This run uses the ASAP7 PDK with modified .lib files. The gates' delay, capacitance and power values were changed, so the results differ from those of the original ASAP7. The other PDK files (.lef, .gds, wire RC) are unchanged.

### config.mk
export PLATFORM = asap7
export DESIGN_NAME = uart_tx_flat
export DESIGN_NICKNAME = d
export VERILOG_FILES = /design/src/rtl/uart_tx_if.sv /design/src/rtl/uart_tx.sv /design/src/flat_wrapper.sv
export SDC_FILE = /design/constraint.sdc
export NUM_CORES = 1
export LEC_CHECK = 0
export BUFFER_PORTS_ARGS = -buffer_cell BUFx2_ASAP7_75t_R
export CAP_MARGIN = 20
export CORE_ASPECT_RATIO = 1.4
export CORE_MARGIN = 1.2
export CORE_UTILIZATION = 59
export CORNER = TC
export DETAILED_ROUTE_END_ITERATION = 10
export HOLD_SLACK_MARGIN = 6.0
export PLACE_DENSITY = 0.84
export SLEW_MARGIN = 25
export SYNTH_ARGS = -nofsm -noshare
export SYNTH_HDL_FRONTEND = slang
export SYNTH_SLANG_ARGS = --single-unit
export TC_NLDM_LIB_FILES = /design/modified/asap7sc7p5t_AO_RVT_TT_nldm_211120.lib /design/modified/asap7sc7p5t_INVBUF_RVT_TT_nldm_220122.lib /design/modified/asap7sc7p5t_OA_RVT_TT_nldm_211120.lib /design/modified/asap7sc7p5t_SIMPLE_RVT_TT_nldm_211120.lib /design/modified/asap7sc7p5t_SEQ_RVT_TT_nldm_220123.lib
### constraint.sdc
# times in ps, capacitances in fF
create_clock -name tx_clk -period 670 [get_ports tx_clk]
set_clock_uncertainty 10 [all_clocks]
set_input_delay 33.5 -clock tx_clk [delete_from_list [all_inputs] [get_ports tx_clk]]
set_output_delay 33.5 -clock tx_clk [all_outputs]
set_load 1 [all_outputs]
### src/rtl/uart_tx_if.sv
// uart_tx_if: frame request and status bundle between a client and uart_tx.
// master = client issuing frames, slave = transmitter.
interface uart_tx_if;
    logic       tx_start;
    logic [7:0] tx_data;
    logic [3:0] length;
    logic       parity_type;
    logic       parity_en;
    logic       stop2;
    logic       tx_ready;
    logic       tx_busy;
    logic       tx_done;

    modport master (
        output tx_start, tx_data, length,
        output parity_type, parity_en, stop2,
        input  tx_ready, tx_busy, tx_done
    );

    modport slave (
        input  tx_start, tx_data, length,
        input  parity_type, parity_en, stop2,
        output tx_ready, tx_busy, tx_done
    );
endinterface

### src/rtl/uart_tx.sv
// uart_tx: configurable UART transmitter, OVERSAMPLE tx_clk cycles per bit.
// Define UART_TX_HOLD_EN to add a one-entry request holding register.
module uart_tx #(
    parameter int OVERSAMPLE = 16
) (
    input  logic     tx_clk,
    input  logic     rst_n,
    uart_tx_if.slave bus,
    output logic     tx
);
    localparam int PW = (OVERSAMPLE > 1) ? $clog2(OVERSAMPLE) : 1;
    localparam logic [PW-1:0] PH_LAST = PW'(OVERSAMPLE - 1);

    typedef enum logic [2:0] {
        IDLE, START, DATA, PARITY, STOP1, STOP2, DONE
    } state_t;

    state_t        state;
    logic [PW-1:0] phase;
    logic [2:0]    bit_idx;
    logic [7:0]    dat;
    logic [3:0]    nbits;
    logic          par_bit;
    logic          par_en_q;
    logic          stop2_q;
    logic          busy;
    logic          done;

    logic          go;
    logic [7:0]    ld_data;
    logic [3:0]    ld_len;
    logic          ld_pt;
    logic          ld_pe;
    logic          ld_s2;
    logic [3:0]    ld_n;
    logic [7:0]    ld_mask;
    logic          ph_end;
    logic          bit_last;

`ifdef UART_TX_HOLD_EN
    logic       hold_valid;
    logic [7:0] hold_data;
    logic [3:0] hold_len;
    logic       hold_pt;
    logic       hold_pe;
    logic       hold_s2;
    logic       store;

    assign bus.tx_ready = !hold_valid;

    // The holder only fills mid-frame and always drains in DONE.
    always_comb begin
        go    = 1'b0;
        store = 1'b0;
        if (state == IDLE)
            go = bus.tx_start;
        else if (state == DONE)
            go = hold_valid || bus.tx_start;
        else
            store = bus.tx_start && !hold_valid;
    end

    assign ld_data = hold_valid ? hold_data : bus.tx_data;
    assign ld_len  = hold_valid ? hold_len  : bus.length;
    assign ld_pt   = hold_valid ? hold_pt   : bus.parity_type;
    assign ld_pe   = hold_valid ? hold_pe   : bus.parity_en;
    assign ld_s2   = hold_valid ? hold_s2   : bus.stop2;

    always_ff @(posedge tx_clk or negedge rst_n) begin
        if (!rst_n) begin
            hold_valid <= 1'b0;
            hold_data  <= '0;
            hold_len   <= '0;
            hold_pt    <= 1'b0;
            hold_pe    <= 1'b0;
            hold_s2    <= 1'b0;
        end else if (store) begin
            hold_valid <= 1'b1;
            hold_data  <= bus.tx_data;
            hold_len   <= bus.length;
            hold_pt    <= bus.parity_type;
            hold_pe    <= bus.parity_en;
            hold_s2    <= bus.stop2;
        end else if (go && hold_valid) begin
            hold_valid <= 1'b0;
        end
    end
`else
    assign bus.tx_ready = (state == IDLE);
    assign go      = (state == IDLE) && bus.tx_start;
    assign ld_data = bus.tx_data;
    assign ld_len  = bus.length;
    assign ld_pt   = bus.parity_type;
    assign ld_pe   = bus.parity_en;
    assign ld_s2   = bus.stop2;
`endif

    // Out-of-range lengths fall back to a full byte.
    assign ld_n = (ld_len >= 4'd5 && ld_len <= 4'd8) ? ld_len : 4'd8;
    assign ld_mask  = 8'hFF >> (4'd8 - ld_n);
    assign ph_end   = (phase == PH_LAST);
    assign bit_last = ({1'b0, bit_idx} == (nbits - 4'd1));

    assign bus.tx_busy = busy;
    assign bus.tx_done = done;

    always_ff @(posedge tx_clk or negedge rst_n) begin
        if (!rst_n) begin
            state    <= IDLE;
            phase    <= '0;
            bit_idx  <= '0;
            dat      <= '0;
            nbits    <= 4'd8;
            par_bit  <= 1'b0;
            par_en_q <= 1'b0;
            stop2_q  <= 1'b0;
            tx       <= 1'b1;
            busy     <= 1'b0;
            done     <= 1'b0;
        end else begin
            done <= 1'b0;
            unique case (state)
                IDLE, DONE: begin
                    state   <= IDLE;
                    phase   <= '0;
                    bit_idx <= '0;
                    tx      <= 1'b1;
                    busy    <= 1'b0;
                    if (go) begin
                        state    <= START;
                        tx       <= 1'b0;
                        busy     <= 1'b1;
                        dat      <= ld_data & ld_mask;
                        nbits    <= ld_n;
                        par_bit  <= (^(ld_data & ld_mask)) ^ ~ld_pt;
                        par_en_q <= ld_pe;
                        stop2_q  <= ld_s2;
                    end
                end
                default: begin
                    phase <= ph_end ? '0 : phase + PW'(1);
                    if (ph_end) begin
                        unique case (state)
                            START: begin
                                state   <= DATA;
                                bit_idx <= '0;
                                tx      <= dat[0];
                            end
                            DATA: begin
                                if (!bit_last) begin
                                    bit_idx <= bit_idx + 3'd1;
                                    tx      <= dat[bit_idx + 3'd1];
                                end else if (par_en_q) begin
                                    state <= PARITY;
                                    tx    <= par_bit;
                                end else begin
                                    state <= STOP1;
                                    tx    <= 1'b1;
                                end
                            end
                            PARITY: begin
                                state <= STOP1;
                                tx    <= 1'b1;
                            end
                            STOP1: begin
                                if (stop2_q) begin
                                    state <= STOP2;
                                end else begin
                                    state <= DONE;
                                    done  <= 1'b1;
                                    busy  <= 1'b0;
                                end
                            end
                            STOP2: begin
                                state <= DONE;
                                done  <= 1'b1;
                                busy  <= 1'b0;
                            end
                            default: state <= IDLE;
                        endcase
                    end
                end
            endcase
        end
    end
endmodule

### src/flat_wrapper.sv
// flat-port wrapper written by rule: the top's interface ports become plain ports
module uart_tx_flat 
#(
    parameter int OVERSAMPLE = 16
)
  (tx_clk, rst_n, tx, bus_tx_start, bus_tx_data, bus_length, bus_parity_type, bus_parity_en, bus_stop2, bus_tx_ready, bus_tx_busy, bus_tx_done);
  uart_tx_if bus_i ();
  input  logic tx_clk;
  input  logic rst_n;
  output logic tx;
  input wire logic [$bits(bus_i.tx_start)-1:0] bus_tx_start;
  input wire logic [$bits(bus_i.tx_data)-1:0] bus_tx_data;
  input wire logic [$bits(bus_i.length)-1:0] bus_length;
  input wire logic [$bits(bus_i.parity_type)-1:0] bus_parity_type;
  input wire logic [$bits(bus_i.parity_en)-1:0] bus_parity_en;
  input wire logic [$bits(bus_i.stop2)-1:0] bus_stop2;
  output wire logic [$bits(bus_i.tx_ready)-1:0] bus_tx_ready;
  output wire logic [$bits(bus_i.tx_busy)-1:0] bus_tx_busy;
  output wire logic [$bits(bus_i.tx_done)-1:0] bus_tx_done;
  assign bus_i.tx_start = bus_tx_start;
  assign bus_i.tx_data = bus_tx_data;
  assign bus_i.length = bus_length;
  assign bus_i.parity_type = bus_parity_type;
  assign bus_i.parity_en = bus_parity_en;
  assign bus_i.stop2 = bus_stop2;
  assign bus_tx_ready = bus_i.tx_ready;
  assign bus_tx_busy = bus_i.tx_busy;
  assign bus_tx_done = bus_i.tx_done;
  uart_tx #(.OVERSAMPLE(OVERSAMPLE)) u_core (.tx_clk(tx_clk), .rst_n(rst_n), .bus(bus_i), .tx(tx));
endmodule
### asap7_excerpts/config.mk
# Excerpt of asap7/config.mk
# A value set with ?= is a default, which the design's own settings replace.
export DONT_USE_CELLS          = *x1p*_ASAP7* *xp*_ASAP7*
export DONT_USE_CELLS          += SDF* ICG*
export IO_PLACER_H             ?= M4
export IO_PLACER_V             ?= M5
export PLACE_DENSITY ?= 0.60
export MIN_ROUTING_LAYER       ?= M2
export MIN_CLK_ROUTING_LAYER   ?= M4
export MAX_ROUTING_LAYER       ?= M7
### asap7_excerpts/tech.lef
# Excerpt of asap7/lef/asap7_tech_1x_201209.lef
LAYER M2
  TYPE ROUTING ;
  DIRECTION HORIZONTAL ;
  WIDTH 0.018 ;
  PITCH 0.045 0.036 ;
END M2
LAYER M3
  TYPE ROUTING ;
  DIRECTION VERTICAL ;
  PITCH 0.036 ;
  WIDTH 0.018 ;
END M3
LAYER M4
  TYPE ROUTING ;
  DIRECTION HORIZONTAL ;
  PITCH 0.048 ;
  WIDTH 0.024 ;
END M4
LAYER M5
  TYPE ROUTING ;
  DIRECTION VERTICAL ;
  PITCH 0.048 ;
  WIDTH 0.024 ;
END M5
LAYER M6
  TYPE ROUTING ;
  DIRECTION HORIZONTAL ;
  PITCH 0.064 ;
  WIDTH 0.032 ;
END M6
LAYER M7
  TYPE ROUTING ;
  DIRECTION VERTICAL ;
  PITCH 0.064 ;
  WIDTH 0.032 ;
  TYPE ROUTING ;
  DIRECTION VERTICAL ;
END M7
# Excerpt of asap7/lef/asap7sc7p5t_28_R_1x_220121a.lef
SITE asap7sc7p5t
  CLASS CORE ;
  SIZE 0.054 BY 0.270 ;
END asap7sc7p5t
### asap7_excerpts/setRC.tcl
# Excerpt of asap7/setRC.tcl
# Resistance in kohm and capacitance in fF, per um of wire. Final timing uses extracted values instead.
set_layer_rc -layer M2 -resistance 4.62311E-02 -capacitance 1.84542E-01
set_layer_rc -layer M3 -resistance 3.63251E-02 -capacitance 1.53955E-01
set_layer_rc -layer M4 -resistance 2.03083E-02 -capacitance 1.89434E-01
set_layer_rc -layer M5 -resistance 1.93005E-02 -capacitance 1.71593E-01
set_layer_rc -layer M6 -resistance 1.18619E-02 -capacitance 1.76146E-01
set_layer_rc -layer M7 -resistance 1.25311E-02 -capacitance 1.47030E-01
set_wire_rc -signal -resistance 3.23151E-02 -capacitance 1.73323E-01
set_wire_rc -clock -resistance 5.13971E-02 -capacitance 1.44549E-01
### asap7_excerpts/modified/cells.lib
/* modified .lib: these are not the original PDK's values */
/* Excerpt of the modified library that the flow read. It holds, for a selection of cell families,
   the type with the most instances after synthesis (run 1). Some cells of the worst setup path
   after layout (run 1) are included. Some of that path's arcs have their delay table, with only the
   index points near the path's slews and loads. Where several tables fit an arc's edges, the
   slowest sets its delay; tables that set no delay on this path are left out. Further tables are
   examples, with their first few index points only. All files have the units and conditions of the
   first. Other cells, attributes and tables are omitted. */
/* /design/modified/asap7sc7p5t_AO_RVT_TT_nldm_211120.lib (modified) */
library (asap7sc7p5t_AO_RVT_TT_nldm_211120) {
  delay_model : table_lookup;
  capacitive_load_unit (1,ff);
  leakage_power_unit : "1pW";
  time_unit : "1ps";
  voltage_unit : "1V";
  nom_voltage : 0.7;
  lu_table_template (delay_template_7x7_x1) {
    variable_1 : input_net_transition;
    variable_2 : total_output_net_capacitance;
  }
  power_lut_template (power_template_7x7_x1) {
    variable_1 : input_transition_time;
    variable_2 : total_output_net_capacitance;
  }
  cell (AO21x1_ASAP7_75t_R) {
    area : 0.08748;
    leakage_power () {
      value : 63.0932;
    }
    pin (Y) {
      direction : output;
      function : "(A1 * A2) + (B)";
      max_capacitance : 46.08;
      timing () {
        related_pin : "B";
        timing_sense : positive_unate;
        timing_type : combinational;
        when : "(!A1 * A2)";
        cell_rise (delay_template_7x7_x1) {
          index_1 ("10, 20");
          index_2 ("0.72, 1.44");
          values ( \
            "19.7035, 23.6287", \
            "23.4734, 27.4105" \
          );
        }
      }
      internal_power () {
        related_pin : "B";
        when : "(!A1 * !A2)";
        rise_power (power_template_7x7_x1) {
          index_1 ("5, 10, 20");
          index_2 ("0.72, 1.44");
          values ( \
            "0.120276, 0.1251", \
            "0.115325, 0.119877", \
            "0.110475, 0.114311" \
          );
        }
      }
    }
    pin (A1) {
      direction : input;
      capacitance : 0.66723;
    }
    pin (A2) {
      direction : input;
      capacitance : 0.684024;
    }
    pin (B) {
      direction : input;
      capacitance : 0.684884;
    }
  }
}
/* /design/modified/asap7sc7p5t_INVBUF_RVT_TT_nldm_220122.lib (modified) */
library (asap7sc7p5t_INVBUF_RVT_TT_nldm_211120) {
  lu_table_template (delay_template_7x7_x1) {
    variable_1 : input_net_transition;
    variable_2 : total_output_net_capacitance;
  }
  cell (BUFx2_ASAP7_75t_R) {
    area : 0.0729;
    pin (Y) {
      direction : output;
      function : "A";
      max_capacitance : 92.16;
      timing () {
        related_pin : "A";
        timing_sense : positive_unate;
        timing_type : combinational;
        cell_rise (delay_template_7x7_x1) {
          index_1 ("10, 20, 40, 80");
          index_2 ("1.44, 2.88");
          values ( \
            "32.5737, 38.2241", \
            "38.1972, 43.8858", \
            "47.5221, 53.3888", \
            "60.1579, 66.1994" \
          );
        }
      }
    }
    pin (A) {
      direction : input;
      capacitance : 0.641135;
    }
  }
  cell (BUFx6f_ASAP7_75t_R) {
    area : 0.1458;
    leakage_power () {
      value : 237.378;
    }
    pin (Y) {
      direction : output;
      function : "A";
      max_capacitance : 184.32;
    }
    pin (A) {
      direction : input;
      capacitance : 1.44344;
    }
  }
  cell (INVx1_ASAP7_75t_R) {
    area : 0.04374;
    leakage_power () {
      value : 28.6489;
    }
    pin (Y) {
      direction : output;
      function : "!A";
      max_capacitance : 46.08;
      timing () {
        related_pin : "A";
        timing_sense : negative_unate;
        timing_type : combinational;
        cell_rise (delay_template_7x7_x1) {
          index_1 ("5, 10");
          index_2 ("0.72, 1.44, 2.88");
          values ( \
            "8.49579, 12.1047, 19.1579", \
            "10.7002, 14.2876, 21.2949" \
          );
        }
      }
    }
    pin (A) {
      direction : input;
      capacitance : 0.824504;
    }
  }
}
/* /design/modified/asap7sc7p5t_OA_RVT_TT_nldm_211120.lib (modified) */
library (asap7sc7p5t_OA_RVT_TT_nldm_211120) {
  lu_table_template (delay_template_7x7_x1) {
    variable_1 : input_net_transition;
    variable_2 : total_output_net_capacitance;
  }
  cell (OAI21x1_ASAP7_75t_R) {
    area : 0.11664;
    leakage_power () {
      value : 54.6332;
    }
    pin (Y) {
      direction : output;
      function : "(!A1 * !A2) + (!B)";
      max_capacitance : 46.08;
      timing () {
        related_pin : "A1";
        timing_sense : negative_unate;
        timing_type : combinational;
        cell_rise (delay_template_7x7_x1) {
          index_1 ("5, 10");
          index_2 ("0.72, 1.44, 2.88");
          values ( \
            "18.1836, 23.1993, 33.1535", \
            "20.8535, 25.9195, 35.9366" \
          );
        }
      }
    }
    pin (A1) {
      direction : input;
      capacitance : 1.45724;
    }
    pin (A2) {
      direction : input;
      capacitance : 1.24777;
    }
    pin (B) {
      direction : input;
      capacitance : 1.6384;
    }
  }
}
/* /design/modified/asap7sc7p5t_SIMPLE_RVT_TT_nldm_211120.lib (modified) */
library (asap7sc7p5t_SIMPLE_RVT_TT_nldm_211120) {
  lu_table_template (delay_template_7x7_x1) {
    variable_1 : input_net_transition;
    variable_2 : total_output_net_capacitance;
  }
  power_lut_template (power_template_7x7_x1) {
    variable_1 : input_transition_time;
    variable_2 : total_output_net_capacitance;
  }
  cell (AND2x2_ASAP7_75t_R) {
    area : 0.08748;
    pin (Y) {
      direction : output;
      function : "(A * B)";
      max_capacitance : 92.16;
      timing () {
        related_pin : "B";
        timing_sense : positive_unate;
        timing_type : combinational;
        cell_rise (delay_template_7x7_x1) {
          index_1 ("40, 80, 160");
          index_2 ("5.76, 11.52, 23.04");
          values ( \
            "76.4661, 99.3004, 144.072", \
            "89.7813, 112.873, 157.859", \
            "107.538, 130.551, 175.676" \
          );
        }
      }
    }
    pin (A) {
      direction : input;
      capacitance : 0.63799;
    }
    pin (B) {
      direction : input;
      capacitance : 0.694745;
    }
  }
  cell (AND3x1_ASAP7_75t_R) {
    area : 0.08748;
    leakage_power () {
      value : 48.3648;
    }
    pin (Y) {
      direction : output;
      function : "(A * B * C)";
      max_capacitance : 46.08;
    }
    pin (A) {
      direction : input;
      capacitance : 0.778477;
    }
    pin (B) {
      direction : input;
      capacitance : 0.72998;
    }
    pin (C) {
      direction : input;
      capacitance : 0.729023;
    }
  }
  cell (AND3x2_ASAP7_75t_R) {
    area : 0.10206;
    pin (Y) {
      direction : output;
      function : "(A * B * C)";
      max_capacitance : 92.16;
      timing () {
        related_pin : "A";
        timing_sense : positive_unate;
        timing_type : combinational;
        cell_rise (delay_template_7x7_x1) {
          index_1 ("40, 80");
          index_2 ("5.76, 11.52, 23.04");
          values ( \
            "93.6174, 117.685, 163.03", \
            "110.532, 135.088, 180.5" \
          );
        }
      }
    }
    pin (A) {
      direction : input;
      capacitance : 0.779405;
    }
    pin (B) {
      direction : input;
      capacitance : 0.727063;
    }
    pin (C) {
      direction : input;
      capacitance : 0.77103;
    }
  }
  cell (AND4x1_ASAP7_75t_R) {
    area : 0.10206;
    pin (Y) {
      direction : output;
      function : "(A * B * C * D)";
      max_capacitance : 46.08;
      timing () {
        related_pin : "D";
        timing_sense : positive_unate;
        timing_type : combinational;
        cell_rise (delay_template_7x7_x1) {
          index_1 ("80, 160");
          index_2 ("0.72, 1.44");
          values ( \
            "75.2027, 83.5651", \
            "86.4254, 95.1462" \
          );
        }
      }
    }
    pin (A) {
      direction : input;
      capacitance : 0.784898;
    }
    pin (B) {
      direction : input;
      capacitance : 0.729328;
    }
    pin (C) {
      direction : input;
      capacitance : 0.725081;
    }
    pin (D) {
      direction : input;
      capacitance : 0.749468;
    }
  }
  cell (MAJx3_ASAP7_75t_R) {
    area : 0.1458;
    leakage_power () {
      value : 96.6424;
    }
    pin (Y) {
      direction : output;
      function : "(A * B) + (A * C) + (B * C)";
      max_capacitance : 92.16;
      timing () {
        related_pin : "A";
        timing_sense : positive_unate;
        timing_type : combinational;
        cell_rise (delay_template_7x7_x1) {
          index_1 ("5, 10, 20");
          index_2 ("1.44, 2.88");
          values ( \
            "41.9679, 47.3336", \
            "44.539, 49.8985", \
            "50.2763, 55.6181" \
          );
        }
      }
    }
    pin (A) {
      direction : input;
      capacitance : 0.770153;
    }
    pin (B) {
      direction : input;
      capacitance : 1.45618;
    }
    pin (C) {
      direction : input;
      capacitance : 1.23651;
    }
  }
  cell (NAND2x1_ASAP7_75t_R) {
    area : 0.08748;
    leakage_power () {
      value : 40.1436;
    }
    pin (Y) {
      direction : output;
      function : "(!A) + (!B)";
      max_capacitance : 46.08;
      timing () {
        related_pin : "A";
        timing_sense : negative_unate;
        timing_type : combinational;
        cell_rise (delay_template_7x7_x1) {
          index_1 ("5, 10, 20");
          index_2 ("0.72, 1.44, 2.88");
          values ( \
            "18.2637, 23.4807, 33.6561", \
            "21.2828, 26.671, 36.8125", \
            "27.7212, 33.0079, 43.2751" \
          );
        }
      }
    }
    pin (A) {
      direction : input;
      capacitance : 1.01989;
    }
    pin (B) {
      direction : input;
      capacitance : 1.02004;
    }
  }
  cell (NOR2x1_ASAP7_75t_R) {
    area : 0.08748;
    leakage_power () {
      value : 65.6502;
    }
    pin (Y) {
      direction : output;
      function : "(!A * !B)";
      max_capacitance : 46.08;
      timing () {
        related_pin : "A";
        timing_sense : negative_unate;
        timing_type : combinational;
        cell_rise (delay_template_7x7_x1) {
          index_1 ("5, 10, 20");
          index_2 ("0.72, 1.44, 2.88");
          values ( \
            "12.4398, 16.2004, 23.6087", \
            "14.4552, 18.2454, 25.6922", \
            "17.655, 21.8725, 29.3593" \
          );
        }
      }
    }
    pin (A) {
      direction : input;
      capacitance : 1.02139;
    }
    pin (B) {
      direction : input;
      capacitance : 1.03752;
    }
  }
  cell (OR3x1_ASAP7_75t_R) {
    area : 0.08748;
    leakage_power () {
      value : 44.4539;
    }
    pin (Y) {
      direction : output;
      function : "(A) + (B) + (C)";
      max_capacitance : 46.08;
      timing () {
        related_pin : "A";
        timing_sense : positive_unate;
        timing_type : combinational;
        cell_rise (delay_template_7x7_x1) {
          index_1 ("5, 10, 20");
          index_2 ("0.72, 1.44");
          values ( \
            "14.3691, 17.6742", \
            "16.1788, 19.4777", \
            "19.2838, 22.5907" \
          );
        }
      }
    }
    pin (A) {
      direction : input;
      capacitance : 0.632915;
    }
    pin (B) {
      direction : input;
      capacitance : 0.591776;
    }
    pin (C) {
      direction : input;
      capacitance : 0.592082;
    }
  }
  cell (TIEHIx1_ASAP7_75t_R) {
    area : 0.04374;
    leakage_power () {
      value : 0.534868;
    }
    pin (H) {
      direction : output;
      function : "1";
    }
  }
  cell (XNOR2x2_ASAP7_75t_R) {
    area : 0.16038;
    leakage_power () {
      value : 122.999;
    }
    pin (Y) {
      direction : output;
      function : "(A * B) + (!A * !B)";
      max_capacitance : 92.16;
      timing () {
        related_pin : "A";
        timing_sense : positive_unate;
        timing_type : combinational;
        when : "B";
        cell_rise (delay_template_7x7_x1) {
          index_1 ("5, 10");
          index_2 ("1.44, 2.88, 5.76");
          values ( \
            "32.6224, 38.1279, 47.5826", \
            "34.3424, 39.8472, 49.3038" \
          );
        }
      }
      internal_power () {
        related_pin : "B";
        when : "!A";
        rise_power (power_template_7x7_x1) {
          index_1 ("5, 10, 20");
          index_2 ("1.44, 2.88, 5.76");
          values ( \
            "0.426031, 0.43285, 0.439551", \
            "0.422587, 0.429123, 0.435579", \
            "0.417515, 0.424051, 0.430874" \
          );
        }
      }
    }
    pin (A) {
      direction : input;
      capacitance : 1.07965;
    }
    pin (B) {
      direction : input;
      capacitance : 1.04379;
    }
  }
}
/* /design/modified/asap7sc7p5t_SEQ_RVT_TT_nldm_220123.lib (modified) */
library (asap7sc7p5t_SEQ_RVT_TT_nldm_220123) {
  lu_table_template (delay_template_7x7) {
    variable_1 : input_net_transition;
    variable_2 : total_output_net_capacitance;
  }
  power_lut_template (passive_power_template_7x1) {
    variable_1 : input_transition_time;
  }
  cell (DFFASRHQNx1_ASAP7_75t_R) {
    area : 0.37908;
    leakage_power () {
      value : 210.645;
    }
    pin (QN) {
      direction : output;
      function : "IQN";
      max_capacitance : 46.08;
      timing () {
        related_pin : "CLK";
        timing_sense : non_unate;
        timing_type : rising_edge;
        cell_rise (delay_template_7x7) {
          index_1 ("80, 160");
          index_2 ("0.72, 1.44, 2.88");
          values ( \
            "115.934, 124.556, 138.727", \
            "133.782, 142.376, 156.546" \
          );
        }
      }
    }
    pin (CLK) {
      direction : input;
      capacitance : 0.629543;
      internal_power () {
        when : "(!D * !RESETN * !SETN * !QN)";
        rise_power (passive_power_template_7x1) {
          index_1 ("5, 10");
          values ( \
            "0.280365, 0.277313" \
          );
        }
      }
    }
    pin (D) {
      direction : input;
      capacitance : 0.763883;
    }
    pin (RESETN) {
      direction : input;
      capacitance : 1.00611;
    }
    pin (SETN) {
      direction : input;
      capacitance : 1.46805;
    }
    ff (IQN,IQNN) {
      clear : "!SETN";
      clocked_on : "CLK";
      next_state : "!D";
      preset : "!RESETN";
    }
  }
}
(results with the modified .lib)
* Word-level counts from Yosys, hierarchy flattened
Index checks and enable logic that the tools add are counted.
** Word-level totals
- Input port bits :: 18
- Register bits :: 28
- Logic and storage cells :: 78
** Cells by class
- Shift operators :: 1
- Reduce and logical (&&, ||, !) cells :: 14
- $lt $le $gt $ge :: 3
- Mux-type cells :: 31
- Add/sub/neg operators :: 4
- Bitwise logic cells :: 3
- Equal/unequal tests :: 11
** Operators by type and width (count)
- 3-bit 2-to-1 mux :: 7
- 3-bit one-hot mux with 5 select lines :: 1
- 1-bit 2-to-1 mux :: 14
- 4-bit 2-to-1 mux :: 3
- 3-bit == test, second input constant :: 3
- 8-bit AND :: 1
- 8-bit XOR reduction :: 1
- 8-bit by 4-bit >> shifter with 8-bit output, first input constant :: 1
- 3-bit by 2-bit == test with 1-bit output, second input constant :: 2
- 3-bit != test, second input constant :: 2
- 3-bit one-hot mux with 2 select lines :: 1
- 2-bit AND reduction :: 3
- 3-bit AND reduction :: 2
- 3-bit nonzero test :: 2
- 4-bit by 1-bit adder with 4-bit output, second input constant :: 1
- 3-bit by 4-bit == test with 1-bit output :: 1
- 4-bit == test, second input constant :: 1
- 4-bit by 3-bit >= comparator with 1-bit output, second input constant :: 1
- 4-bit <= comparator, second input constant :: 1
- 3-bit by 4-bit < comparator with 1-bit output, second input constant :: 1
- 1-bit one-hot mux with 2 select lines :: 2
- 4-bit nonzero test :: 1
- 4-bit by 1-bit subtractor with 4-bit output, second input constant :: 1
- 4-bit subtractor, first input constant :: 1
- 12 further kinds :: 13

* Longest topological paths before layout
Gate-level depths: netlist (run 1).
- Depth in word-level cells :: 8
- Gate-level depth with buffers :: 8
- Gate-level depth less buffers :: 6

* Worst setup path before layout (run 1)
No wires, ideal clock.
- Path type :: reg-to-reg
- Start point :: register u_core.nbits[1]
- End point :: register u_core.bit_idx[2]
- Path buffers :: 0
- Arrival :: 432.2 ps
- Period minus slack after synthesis :: 483.4 ps
- Path slack :: 186.6 ps
- Stages on the path, launching flop included :: 7
- Cells stage by stage :: DFFASRHQNx1 AND2x2 XNOR2x2 OAI21x1 OA21x2 OA211x2 AO21x1
** Between the ends
- Longest elaborated chain between the ends :: 4
** RTL lines
- from (decl) :: line uart_tx.sv:22 : logic [3:0] nbits;
- from (signal assigned) :: line uart_tx.sv:134 : nbits <= ld_n;
- 4-bit by 1-bit subtractor with 4-bit output :: line uart_tx.sv:102 : assign bit_last = ({1'b0, bit_idx} == (nbits - 4'd1));
- 3-bit by 4-bit == test with 1-bit output :: line uart_tx.sv:102
- 3-bit != test (no source line)
- 3-bit AND reduction (no source line)
- to (signal assigned) :: line uart_tx.sv:151 : bit_idx <= bit_idx + 3'd1;
- to (decl) :: line uart_tx.sv:20 : logic [2:0] bit_idx;
No other way between the ends.
A chain may end at the register's enable or synchronous reset.

* Final worst setup path (run 1)
- Start point :: register u_core.state[1]
- End point :: register u_core.nbits[1]
** Between the ends
- Longest elaborated chain between the ends :: 3
** RTL lines
- from (decl) :: line uart_tx.sv:18 : state_t state;
- from (signal assigned) :: line uart_tx.sv:109 : state <= IDLE;
- from (signal assigned) :: line uart_tx.sv:124 : state <= IDLE;
- from (signal assigned) :: line uart_tx.sv:130 : state <= START;
- 3-bit == test / 3-bit zero test (equally long branches) :: line uart_tx.sv:122, uart_tx.sv:90
- 2-bit OR reduction / 1-bit logical AND (equally long branches) :: line uart_tx.sv:122, uart_tx.sv:90
- 2-bit AND reduction (no source line) (*)
Every way passes the cells marked *; elsewhere a longest branch is shown, timed or not.

* Cells and area after synthesis (run 1), for the excerpt's cell types
** Instances and area
- DFFASRHQNx1 :: count 28, total area 10.614 sq um
- AO21x1 :: count 20, total area 1.750 sq um
- INVx1 :: count 20, total area 0.875 sq um
- NOR2x1 :: count 16, total area 1.400 sq um
- XNOR2x2 :: count 11, total area 1.764 sq um
- OAI21x1 :: count 10, total area 1.166 sq um
- AND3x1 :: count 10, total area 0.875 sq um
- NAND2x1 :: count 10, total area 0.875 sq um
- OR3x1 :: count 9, total area 0.787 sq um
- AND2x2 :: count 6, total area 0.525 sq um
- BUFx6f :: count 4, total area 0.583 sq um
- AND4x1 :: count 3, total area 0.306 sq um
- MAJx3 :: count 1, total area 0.146 sq um
- AND3x2 :: count 1, total area 0.102 sq um
- BUFx2 :: count 1, total area 0.073 sq um
- TIEHIx1 :: count 1, total area 0.044 sq um
- other types (17) :: count 33, total area 4.068 sq um
- all cells :: count 184, total area 25.952 sq um

* Worst setup path after layout (run 1), arc by arc
Loads are pin plus wire capacitance. Wire resistance can move a delay away from a plain table lookup.
** Start of the path
- Path type :: reg-to-reg
- Launch clock arrival :: 101.9 ps
** Arc by arc
- DFFASRHQNx1 :: pins CLK to QN, edges rise to rise, wire delay to the input 0.0 ps, input transition 96.8 ps, fanout 2, output load 1.77 fF, cell delay 131.5 ps
- AND3x2 :: pins A to Y, edges rise to rise, wire delay to the input 0.1 ps, input transition 48.9 ps, fanout 8, output load 8.70 fF, cell delay 109.0 ps
- AND2x2 :: pins B to Y, edges rise to rise, wire delay to the input 1.6 ps, input transition 93.4 ps, fanout 13, output load 13.33 fF, cell delay 121.8 ps
- AND4x1 :: pins D to Y, edges rise to rise, wire delay to the input 2.6 ps, input transition 130.0 ps, fanout 1, output load 0.76 fF, cell delay 82.7 ps
- BUFx2 :: pins A to Y, edges rise to rise, wire delay to the input 0.1 ps, input transition 31.7 ps, fanout 1, output load 0.80 fF, cell delay 41.1 ps
- AO21x1 :: pins B to Y, edges rise to rise, wire delay to the input 0.1 ps, input transition 14.8 ps, fanout 1, output load 0.77 fF, cell delay 21.7 ps
- BUFx2 :: pins A to Y, edges rise to rise, wire delay to the input 0.1 ps, input transition 17.8 ps, fanout 1, output load 0.86 fF, cell delay 34.7 ps
** At the end point
- Arrival :: 649.0 ps
- Required time :: 737.0 ps
- Path slack :: 88.1 ps

(results with the modified .lib)
==> results of run 1 <==
[tightest hold or removal path, cell delays in order]
cell	delay (ps)
BUFx2	32
OA211x2	68
NOR2x1	25
AOI21x1	16
[cell usage in the layout (no fill, tap or decap), types with 2 or more instances in the layout]
cell / count
AND3x1: 10
INVx1: 20
OR3x1: 9
AO21x2: 2
XOR2x2: 2
BUFx2: 70
AND2x4: 2
BUFx3: 4
XNOR2x2: 11
OA21x2: 4
OA22x2: 2
AND4x1: 3
AOI21x1: 4
NOR2x1: 16
AND2x2: 6
OR2x2: 2
OAI22x1: 2
AO21x1: 20
NAND2x1: 10
DFFASRHQNx1: 28
OAI21x1: 10
TIEHIx1: 28
OA211x2: 4
[layout make-up]
cell class              count  area, µm²  share of cell area
repair buffers             71       5.23               0.157
tie cells                  28       1.22              0.0368
clock buffers               3      0.219             0.00658
flip-flops and latches     28       10.6               0.319
multi-input cells         127       13.4               0.404
inverters                  20      0.875              0.0263
well taps                  56       1.63              0.0491
[cell families (layout without fill, tap and decap cells)]
| group | after synthesis | after routing | share of synthesized area |
|---|---|---|---|
| buffers and inverters | 28 | 94 | 0.0713 |
| other | 1 | 28 | 0.00169 |
| AND/OR/NAND/NOR | 62 | 62 | 0.221 |
| XOR/XNOR | 13 | 13 | 0.0803 |
| flip-flops | 28 | 28 | 0.409 |
| AO/OA/AOI/OAI | 51 | 51 | 0.211 |
| adder cells (fa/ha/maj) | 1 | 1 | 0.00562 |
[flip-flops by register name, indices dropped and copies added (netlist names)]
register            flops
u_core.bit_idx          3
u_core.bus.tx_busy      1
u_core.bus.tx_done      1
u_core.dat              8
u_core.nbits            4
u_core.par_bit          1
u_core.par_en_q         1
u_core.phase            4
u_core.state            3
u_core.stop2_q          1
u_core.tx               1
[through the flow]
step                      instances  utilization  power, µW  setup slack [ps]
after floorplan                 211            -       43.4               187
after global placement          284        0.706       47.3               158
after detailed placement        284        0.706       47.4               153
after CTS                       333        0.791       70.1              94.8
after global routing            333        0.791       72.5              71.1
final                           333        0.791       70.5              88.1
[repair_timing]
action                                 CTS  global route
setup endpoints to repair                0             0
hold buffers                            46             0
endpoints found under the hold margin   28             0
[report_power, final]
part,internal (µW),total [µW],switching [µW],leakage (µW)
clock network,3.67,21.5,17.8,0.000119
registers,35.5,35.5,0,0.00352
logic,6.42,13.6,7.13,0.0127
[worst paths after layout]
check / startpoint / end
worst min register to register: u_core.bus.tx_busy / u_core.bus.tx_busy
worst max register to register: u_core.state[1] / u_core.nbits[1]
worst min-delay path: bus_length[0] / u_core.nbits[2]
worst max-delay path: u_core.state[1] / u_core.nbits[1]
max in group asynchronous: rst_n / u_core.nbits[3]
min in group asynchronous: rst_n / u_core.phase[3]
[layer usage]
metal / global-route usage / share of wire / vias up
M7: 0 / 0 / -
M6: 0 / 0 / 0
M5: 0.0321 / 0.040 / 0
M4: 0.0146 / 0.070 / 17
M3: 0.193 / 0.58 / 106
M2: 0.141 / 0.30 / 1053
M1: - / - / 775
==> metrics.md, run 1 <==
| Metric | Value |
|---|---|
| Pwr/cell area | `2120 nW/µm²` |
| Layout filler cell count | `190` |
| Max-slew headroom | `0.522` |
| Port Buf Inserts | `21` |
| Worst stage delay on the critical path | `131 ps` |
| Postcts setup bufs | `0` |
| Hold_ws | `15.0 ps` |
| TNS Setup | `0 ps` |
| YS warnings | `1` |
| Routed vias/inst | `5.86` |
| Cell repeated most along the worst path | `BUFx2` |
| Drt first-iter violations | `45` |
| Ys flop type | `DFFASRHQNx1` |
| Nets | `297` |
| Die Y | `10.2 µm` |
| Avg WL per Cell | `1.49 µm` |
| Dpl hpwl | `336 µm` |
| Period minus WS final | `582 ps` |
| CTS buffer count | `3` |
| Global-route usage over all layers | `0.0793` |
| Setup crit end kind | `register` |
| Pin count of the biggest net entering global routing | `16` |
| Commonest cells in the netlist | `28 x DFFASRHQNx1, 20 x AO21x1, 20 x INVx1` |
| M2 Wirelength | `151 µm` |
| Status | `finished, final reports clean` |
| CP Data Required Time | `737 ps` |
| Share of the synthesized area in the top cell type | `0.409` |
| Routed Antenna Nets | `0` |
| Unique cell type count in the Yosys netlist | `33` |
| CP Launch Type | `register` |
| Crit path depth | `6` |
| Worst-path clk slew | `97 ps` |
| Ratio of cells with drive above 1 in the final layout | `0.412` |
| #FFs+latches synth | `28` |
| Max Cap Viol | `0` |
| Fmax | `1.72 GHz` |
| Clock sink count | `28` |
| # DRC | `0` |
| VDD IR max | `0.00158 V` |
| WL final | `497 µm` |
| Setup-failing EPs final | `0` |
| Area Growth Syn to Fin | `28.1%` |
| Post-synth ARST share | `1.00` |
| Hold path cells | `4` |
| Resize count post-CTS | `0` |
| Wire length on M4 | `35 µm` |
| Ant diodes | `0` |
| Die W | `8.01 µm` |
| Clock Tree Root | `BUFx2` |
| CP top delay family | `simple AND/OR/NAND/NOR gates` |
| Slew Viols, Final | `0` |
| # IOs | `22` |
| Post-synthesis cell area | `26.0 µm²` |
| H-tree lvl count | `1` |
| Leakage | `0.0163 µW` |
| Cell count after synthesis | `184` |
| Worst-margin pin slew | `153 ps` |
| RSZ-0062 raised after global routing | `no` |
| Die Area | `82.0 µm²` |
| Sequential cell area fraction in the yosys report | `0.409` |
| Worst-Skew Late Latency | `102 ps` |
| Vias | `1951` |
| Critical path's slowest cell | `DFFASRHQNx1` |
| Synth top area cells | `DFFASRHQNx1 41%, XNOR2x2 6.8%, AO21x1 6.7%` |
| Fin. Hold Viols | `0` |
| Initial Util | `0.617` |
| WS Path Type | `reg -> reg` |
| Crit path max fanout | `13` |
| Area leader, netlist | `DFFASRHQNx1` |
| Cells on worst reg2reg path | `6` |
| Cell Area, Placed | `29.7 µm²` |
| Hold Crit Class | `in -> reg` |
| Final Cell Area | `33.2 µm²` |
| First-pass GRT wire length | `856 µm` |
| Flop-to-flop setup slack | `88 ps` |
| CTS tree | `built` |
| Top-count cell post-synth | `DFFASRHQNx1` |
| CP arrival | `649 ps` |
| Buf+Inv Stages, Crit Path | `2` |
| RD Place Congestion | `0.491` |
| M3 wire length | `289 µm` |
| CP Cell Sequence | `AND3x2 > AND2x2 > AND4x1 > BUFx2 > AO21x1 > BUFx2` |
| Syn Area/Cell | `0.141 µm²` |
| Clock Path Buffers | `2` |
| Drt pass-1 iters | `4` |
| Row count | `28` |
| Vias in the first global route | `1986` |
| Core Region | `42.0 µm²` |
| Total grt overflow | `0` |
| Tcrit/Tclk final | `0.869` |
Power figures use the tool's default switching activity.
==> run 2, diff against run 1 <==
--- a/config.mk
+++ b/config.mk
@@ -9,11 +9,11 @@
 export CAP_MARGIN = 20
 export CORE_ASPECT_RATIO = 1.4
 export CORE_MARGIN = 1.2
-export CORE_UTILIZATION = 59
+export CORE_UTILIZATION = 53
 export CORNER = TC
 export DETAILED_ROUTE_END_ITERATION = 10
 export HOLD_SLACK_MARGIN = 6.0
-export PLACE_DENSITY = 0.84
+export PLACE_DENSITY = 0.8
 export SLEW_MARGIN = 25
 export SYNTH_ARGS = -nofsm -noshare
 export SYNTH_HDL_FRONTEND = slang
==> constraint.sdc (replaced) <==
# times in ps, capacitances in fF
create_clock -name tx_clk -period 520 [get_ports tx_clk]
set_clock_uncertainty 10 [all_clocks]
set_input_delay 78 -clock tx_clk [delete_from_list [all_inputs] [get_ports tx_clk]]
set_output_delay 78 -clock tx_clk [all_outputs]
set_load 1 [all_outputs]
(results with the modified .lib)
==> run 2 against run 1 <==
  * Via count is 6.8% lower
  * Critical endpoint is now u_core.bit_idx[1]
  * Fmax is 14% higher
  * Final area is 3.3% lower
  * Sequential cell count stayed put
  * Combinational power is 15% higher
  * Worst hold slack worse by 4.5 ps
  * Non-clock buffer count is 20 lower
==> metrics.md, run 2 (same netlist as run 1, synthesis figures left out) <==
| Metric | Value |
|---|---|
| CTS tree | `built` |
| Clock Tree Root | `BUFx2` |
| CP arrival | `581 ps` |
| Status | `finished, final reports clean` |
| Routed Antenna Nets | `0` |
| Pre-CTS WS | `19.1 ps` |
| Die Area | `88.8 µm²` |
| Total grt overflow | `0` |
| Row count | `30` |
| Nets | `277` |
| Worst stage delay on the critical path | `146 ps` |
| Fmax | `1.96 GHz` |
| Wire length on M4 | `26 µm` |
| Global-route usage over all layers | `0.0640` |
| Dpl hpwl | `350 µm` |
| Worst-path clk slew | `97 ps` |
| Die Y | `10.7 µm` |
| Crit path max fanout | `6` |
| Worst-Skew Late Latency | `103 ps` |
| VDD IR max | `0.00172 V` |
| Fin. Hold Viols | `0` |
| Ratio of cells with drive above 1 in the final layout | `0.368` |
| Final core occ | `0.680` |
| Setup crit end kind | `register` |
| Top reg by flops | `u_core.dat` |
| Number of flip-flops in the largest register | `8` |
| Vias | `1818` |
| Tcrit/Tclk final | `0.982` |
| Vias in the first global route | `1784` |
| Pin count of the biggest net entering global routing | `16` |
| Critical path's slowest cell | `DFFASRHQNx1` |
| Hold Crit Class | `in -> reg` |
| RSZ-0062 raised after global routing | `yes` |
| Max Cap Viol | `0` |
| Max-slew headroom | `0.639` |
| Die W | `8.31 µm` |
| Routed vias/inst | `5.72` |
| WS Path Type | `reg -> reg` |
| Drt first-iter violations | `40` |
| Setup WS post-layout | `9.45 ps` |
| M3 wire length | `247 µm` |
| # IOs | `22` |
| Buf+Inv Stages, Crit Path | `0` |
| Leakage | `0.0156 µW` |
| Port Buf Inserts | `21` |
| Initial Util | `0.549` |
| M2 Wirelength | `144 µm` |
| Ant diodes | `0` |
| First-pass GRT wire length | `733 µm` |
| Clock sink count | `28` |
| Avg WL per Cell | `1.37 µm` |
| Top routing layer in use | `M5` |
| Most frequent cells in the layout | `42 x BUFx2, 28 x DFFASRHQNx1, 28 x TIEHIx1, 20 x INVx1, 20 x AO21x1` |
| CP top delay family | `compound AO/OA/AOI/OAI gates` |
| Area Growth Syn to Fin | `23.8%` |
| CP Cell Sequence | `AND2x2 > XNOR2x2 > OAI21x1 > OA21x2 > OA33x2 > OAI21x1` |
| Resize count post-CTS | `0` |
| CP Launch Type | `register` |
| Cell repeated most along the worst path | `OAI21x1` |
| Core Region | `47.2 µm²` |
| Worst-margin pin slew | `115 ps` |
| Commonest non-fill, non-tap cell in the layout | `BUFx2` |
| CP Data Required Time | `590 ps` |
| # DRC | `0` |
| Pwr/cell area | `2870 nW/µm²` |
| Drt pass-1 iters | `2` |
| H-tree lvl count | `1` |
| TNS Setup | `0 ps` |
| Slew Viols, Final | `0` |
| RD Place Congestion | `0.484` |
| Top flop regs | `u_core.dat: 8 flops, u_core.nbits: 4 flops, u_core.phase: 4 flops` |
| WL final | `435 µm` |
| Period minus WS final | `511 ps` |
| CTS buffer count | `3` |
| Setup-failing EPs final | `0` |
| Clock Path Buffers | `2` |
## run 2: cell types whose count changed in the layout (fill, tap and decap cells not counted), sizes merged
cell	before	now
BUF	74	55
## run 2: power breakdown
group | leakage [µW] | total, µW | internal [µW] | switching [µW]
registers | 0.00352 | 45.7 | 45.7 | 0
logic | 0.0119 | 15.6 | 7.32 | 8.30
clock network | 0.000198 | 30.9 | 7.51 | 23.4
## run 2: path summary, 6_finish.rpt
check / from / endpoint / slack, ps / depth (start not counted)
max in group asynchronous: rst_n / u_core.bit_idx[1] / 361 / 5
worst min-delay path: bus_length[2] / u_core.nbits[1] / 11 / 3
min in group asynchronous: rst_n / u_core.tx / 20 / 4
worst min register to register: u_core.dat[7] / u_core.dat[7] / 100 / 1
worst max-delay path: u_core.nbits[1] / u_core.bit_idx[1] / 9 / 6
worst max register to register: u_core.nbits[1] / u_core.bit_idx[1] / 9 / 6
## run 2: metal layers
layer | track usage | vias to the layer above
M1 | - | 736
M4 | 0.0127 | 14
M7 | 0 | -
M6 | 0 | 0
M5 | 0.0246 | 0
M3 | 0.149 | 70
M2 | 0.122 | 998
## run 2: timing repair
| item | 4_1_cts | 5_1_grt |
|---|---|---|
| endpoints found under the setup margin | 0 | 3 |
| setup buffers | 0 | 2 |
| hold buffers | 15 | 3 |
| hold endpoints to repair | 22 | 3 |
## run 2: tightest hold or removal path: stages
cell and delay, ps:
BUFx2 30, AND4x1 38, AO21x1 26
## run 2: stage by stage
| step | hold slack, ps | power, µW | std cells | area, µm² |
|---|---|---|---|---|
| after detailed placement | 85.8 | 60.9 | 294 | 30.3 |
| after global routing | 6.15 | 95.2 | 318 | 32.1 |
| final | 10.5 | 92.3 | 318 | 32.1 |
| after floorplan | 23.7 | 55.9 | 211 | 27.1 |
| after global placement | 85.5 | 60.9 | 294 | 30.3 |
| after CTS | 6.13 | 92.3 | 313 | 31.7 |
## run 2: cell type report
class,instances,area [µm²]
Timing Repair Buffer,51,3.89
Tie cell,28,1.22
Fill cell,262,15.1
Clock buffer,4,0.335
Tap cell,60,1.75
Multi-Input combinational cell,127,13.4
Sequential cell,28,10.6
Inverter,20,0.875
==> run 3, diff against run 2 <==
--- a/config.mk
+++ b/config.mk
@@ -9,11 +9,11 @@
 export CAP_MARGIN = 20
 export CORE_ASPECT_RATIO = 1.4
 export CORE_MARGIN = 1.2
-export CORE_UTILIZATION = 53
+export CORE_UTILIZATION = 59
 export CORNER = TC
 export DETAILED_ROUTE_END_ITERATION = 10
 export HOLD_SLACK_MARGIN = 6.0
-export PLACE_DENSITY = 0.8
+export PLACE_DENSITY = 0.84
 export SLEW_MARGIN = 25
 export SYNTH_ARGS = -nofsm -noshare
 export SYNTH_HDL_FRONTEND = slang
==> constraint.sdc (replaced) <==
# times in ps, capacitances in fF
create_clock -name tx_clk -period 587 [get_ports tx_clk]
set_clock_uncertainty 10 [all_clocks]
set_input_delay 88.05 -clock tx_clk [delete_from_list [all_inputs] [get_ports tx_clk]]
set_output_delay 88.05 -clock tx_clk [all_outputs]
set_load 1 [all_outputs]
(results with the modified .lib)
==> run 3 against run 2 <==
  * Wire length shrank 1.6%
  * Non-clock buffer count shrank 16
  * Via count shrank 2.9%
  * Fmax shrank 2.2%
  * First-iteration DRC count shrank 53%
  * Largest power group unchanged
  * Power shrank 16%
  * Clock power shrank 22%
  * Final area shrank 4.6%
  * Sequential cell count is the same
  * Sequential power shrank 11%
  * Register-to-register slack gained 56 ps
==> metrics.md, run 3 (same netlist as run 1, synthesis figures left out) <==
| Metric | Value |
|---|---|
| Ant diodes | `0` |
| Vias in the first global route | `1711` |
| Pre-CTS WS | `85.5 ps` |
| M3 track demand over resource | `0.159` |
| CTS tree | `built` |
| H-tree lvl count | `1` |
| CTS buffer count | `3` |
| RSZ-0062 raised after global routing | `no` |
| Initial Util | `0.617` |
| Ratio of cells with drive above 1 in the final layout | `0.324` |
| Worst-path clk slew | `95 ps` |
| Top reg by flops | `u_core.dat` |
| Port Buf Inserts | `21` |
| Max Cap Viol | `0` |
| Max-slew headroom | `0.523` |
| Total grt overflow | `0` |
| # IOs | `22` |
| Die Y | `10.2 µm` |
| Drt pass-1 iters | `2` |
| CP Launch Type | `register` |
| Slew Viols, Final | `0` |
| Drt first-iter violations | `19` |
| Period minus WS final | `522 ps` |
| Worst-margin pin slew | `153 ps` |
| Global-route usage over all layers | `0.0672` |
| Tcrit/Tclk final | `0.889` |
| Hold Crit Class | `in -> reg` |
| Pwr/cell area | `2530 nW/µm²` |
| Leakage | `0.0144 µW` |
| WS Path Type | `reg -> reg` |
| Core Region | `42.0 µm²` |
| Area Growth Syn to Fin | `18.1%` |
| Clock Tree Root | `BUFx2` |
| Dpl hpwl | `344 µm` |
| TNS Setup | `0 ps` |
| CP Data Required Time | `655 ps` |
| Clock sink count | `28` |
| First-pass GRT wire length | `737 µm` |
| # DRC | `0` |
| Pin count of the biggest net entering global routing | `16` |
| Setup WS post-layout | `65.1 ps` |
| Row count | `28` |
| Die Area | `82.0 µm²` |
| Crit path max fanout | `6` |
| Setup-failing EPs final | `0` |
| Nets | `261` |
| RD Place Congestion | `0.487` |
| M2 usage | `0.129` |
| Fin. Hold Viols | `0` |
| CP arrival | `590 ps` |
| Routed vias/inst | `5.95` |
| Avg WL per Cell | `1.44 µm` |
| Status | `finished, final reports clean` |
| Most frequent cells in the layout | `32 x BUFx2, 28 x DFFASRHQNx1, 28 x TIEHIx1, 20 x INVx1, 20 x AO21x1` |
| Fmax | `1.92 GHz` |
| GR peak layer | `M3` |
| VDD IR max | `0.00154 V` |
| Worst-Skew Late Latency | `101 ps` |
| Commonest non-fill, non-tap cell in the layout | `BUFx2` |
| Setup crit end kind | `register` |
| Clock Path Buffers | `2` |
| Top flop regs | `u_core.dat: 8 flops, u_core.nbits: 4 flops, u_core.phase: 4 flops` |
| Number of flip-flops in the largest register | `8` |
| Routed Antenna Nets | `0` |
| Layout filler cell count | `242` |
| M4 Use GR | `0.0137` |
| Flop-to-flop setup slack | `65 ps` |
| Die W | `8.01 µm` |
| WL final | `428 µm` |
| Postcts setup bufs | `0` |
| Vias | `1766` |
-- run 3: final cells by class --
cell class | instances | area (µm²) | share of cell area
Multi-Input combinational cell | 127 | 13.4 | 0.439
Sequential cell | 28 | 10.6 | 0.346
Timing Repair Buffer | 35 | 2.64 | 0.0861
Tap cell | 56 | 1.63 | 0.0533
Tie cell | 28 | 1.22 | 0.0400
Inverter | 20 | 0.875 | 0.0285
Clock buffer | 3 | 0.219 | 0.00714
-- run 3: worst max-delay path: stages, from the launching register on --
cell,delay (ps)
DFFASRHQNx1,146
AND2x2,75
XNOR2x2,52
OAI21x1,29
OA21x2,77
OA33x2,87
OAI21x1,23
-- run 3: what timing repair did --
action	in CTS	in global routing
hold buffers	7	1
hold endpoints to repair	19	1
setup endpoints to repair	0	0
gates resized for setup	0	0
-- run 3: worst paths after layout --
| path | cells after the start | end | start |
|---|---|---|---|
| max reg2reg | 6 | u_core.bit_idx[1] | u_core.nbits[1] |
| min reg2reg | 2 | u_core.bus.tx_busy | u_core.bus.tx_busy |
| max in group asynchronous | 5 | u_core.stop2_q | rst_n |
| min in group asynchronous | 4 | u_core.nbits[3] | rst_n |
| max | 6 | u_core.bit_idx[1] | u_core.nbits[1] |
| min | 4 | u_core.dat[7] | bus_tx_data[7] |
-- run 3: report_power, final --
group | switching [µW] | internal, µW | total [µW]
combinational | 7.22 | 5.84 | 13.1
sequential | 0 | 40.4 | 40.5
clock | 19.8 | 4.19 | 24.0
-- run 3: metal layers --
layer  wire [µm]  up-vias
M3           242       81
M2           141      967
M7             0        -
M4            28       15
M6             0        0
M1             -      703
M5            15        0
-- run 3: metrics by stage --
step / total power [µW] / hold slack (ps) / instances / util / cell area [µm²]
finish: 77.6 / 9.31 / 297 / 0.729 / 30.6
global route: 79.5 / 6.54 / 297 / 0.729 / 30.6
CTS: 77.8 / 6.43 / 296 / 0.727 / 30.6
detailed placement: 54.1 / 101 / 286 / 0.710 / 29.8
global placement: 54.0 / 101 / 286 / 0.710 / 29.8
floorplan: 49.5 / 33.8 / 211 / - / 27.1
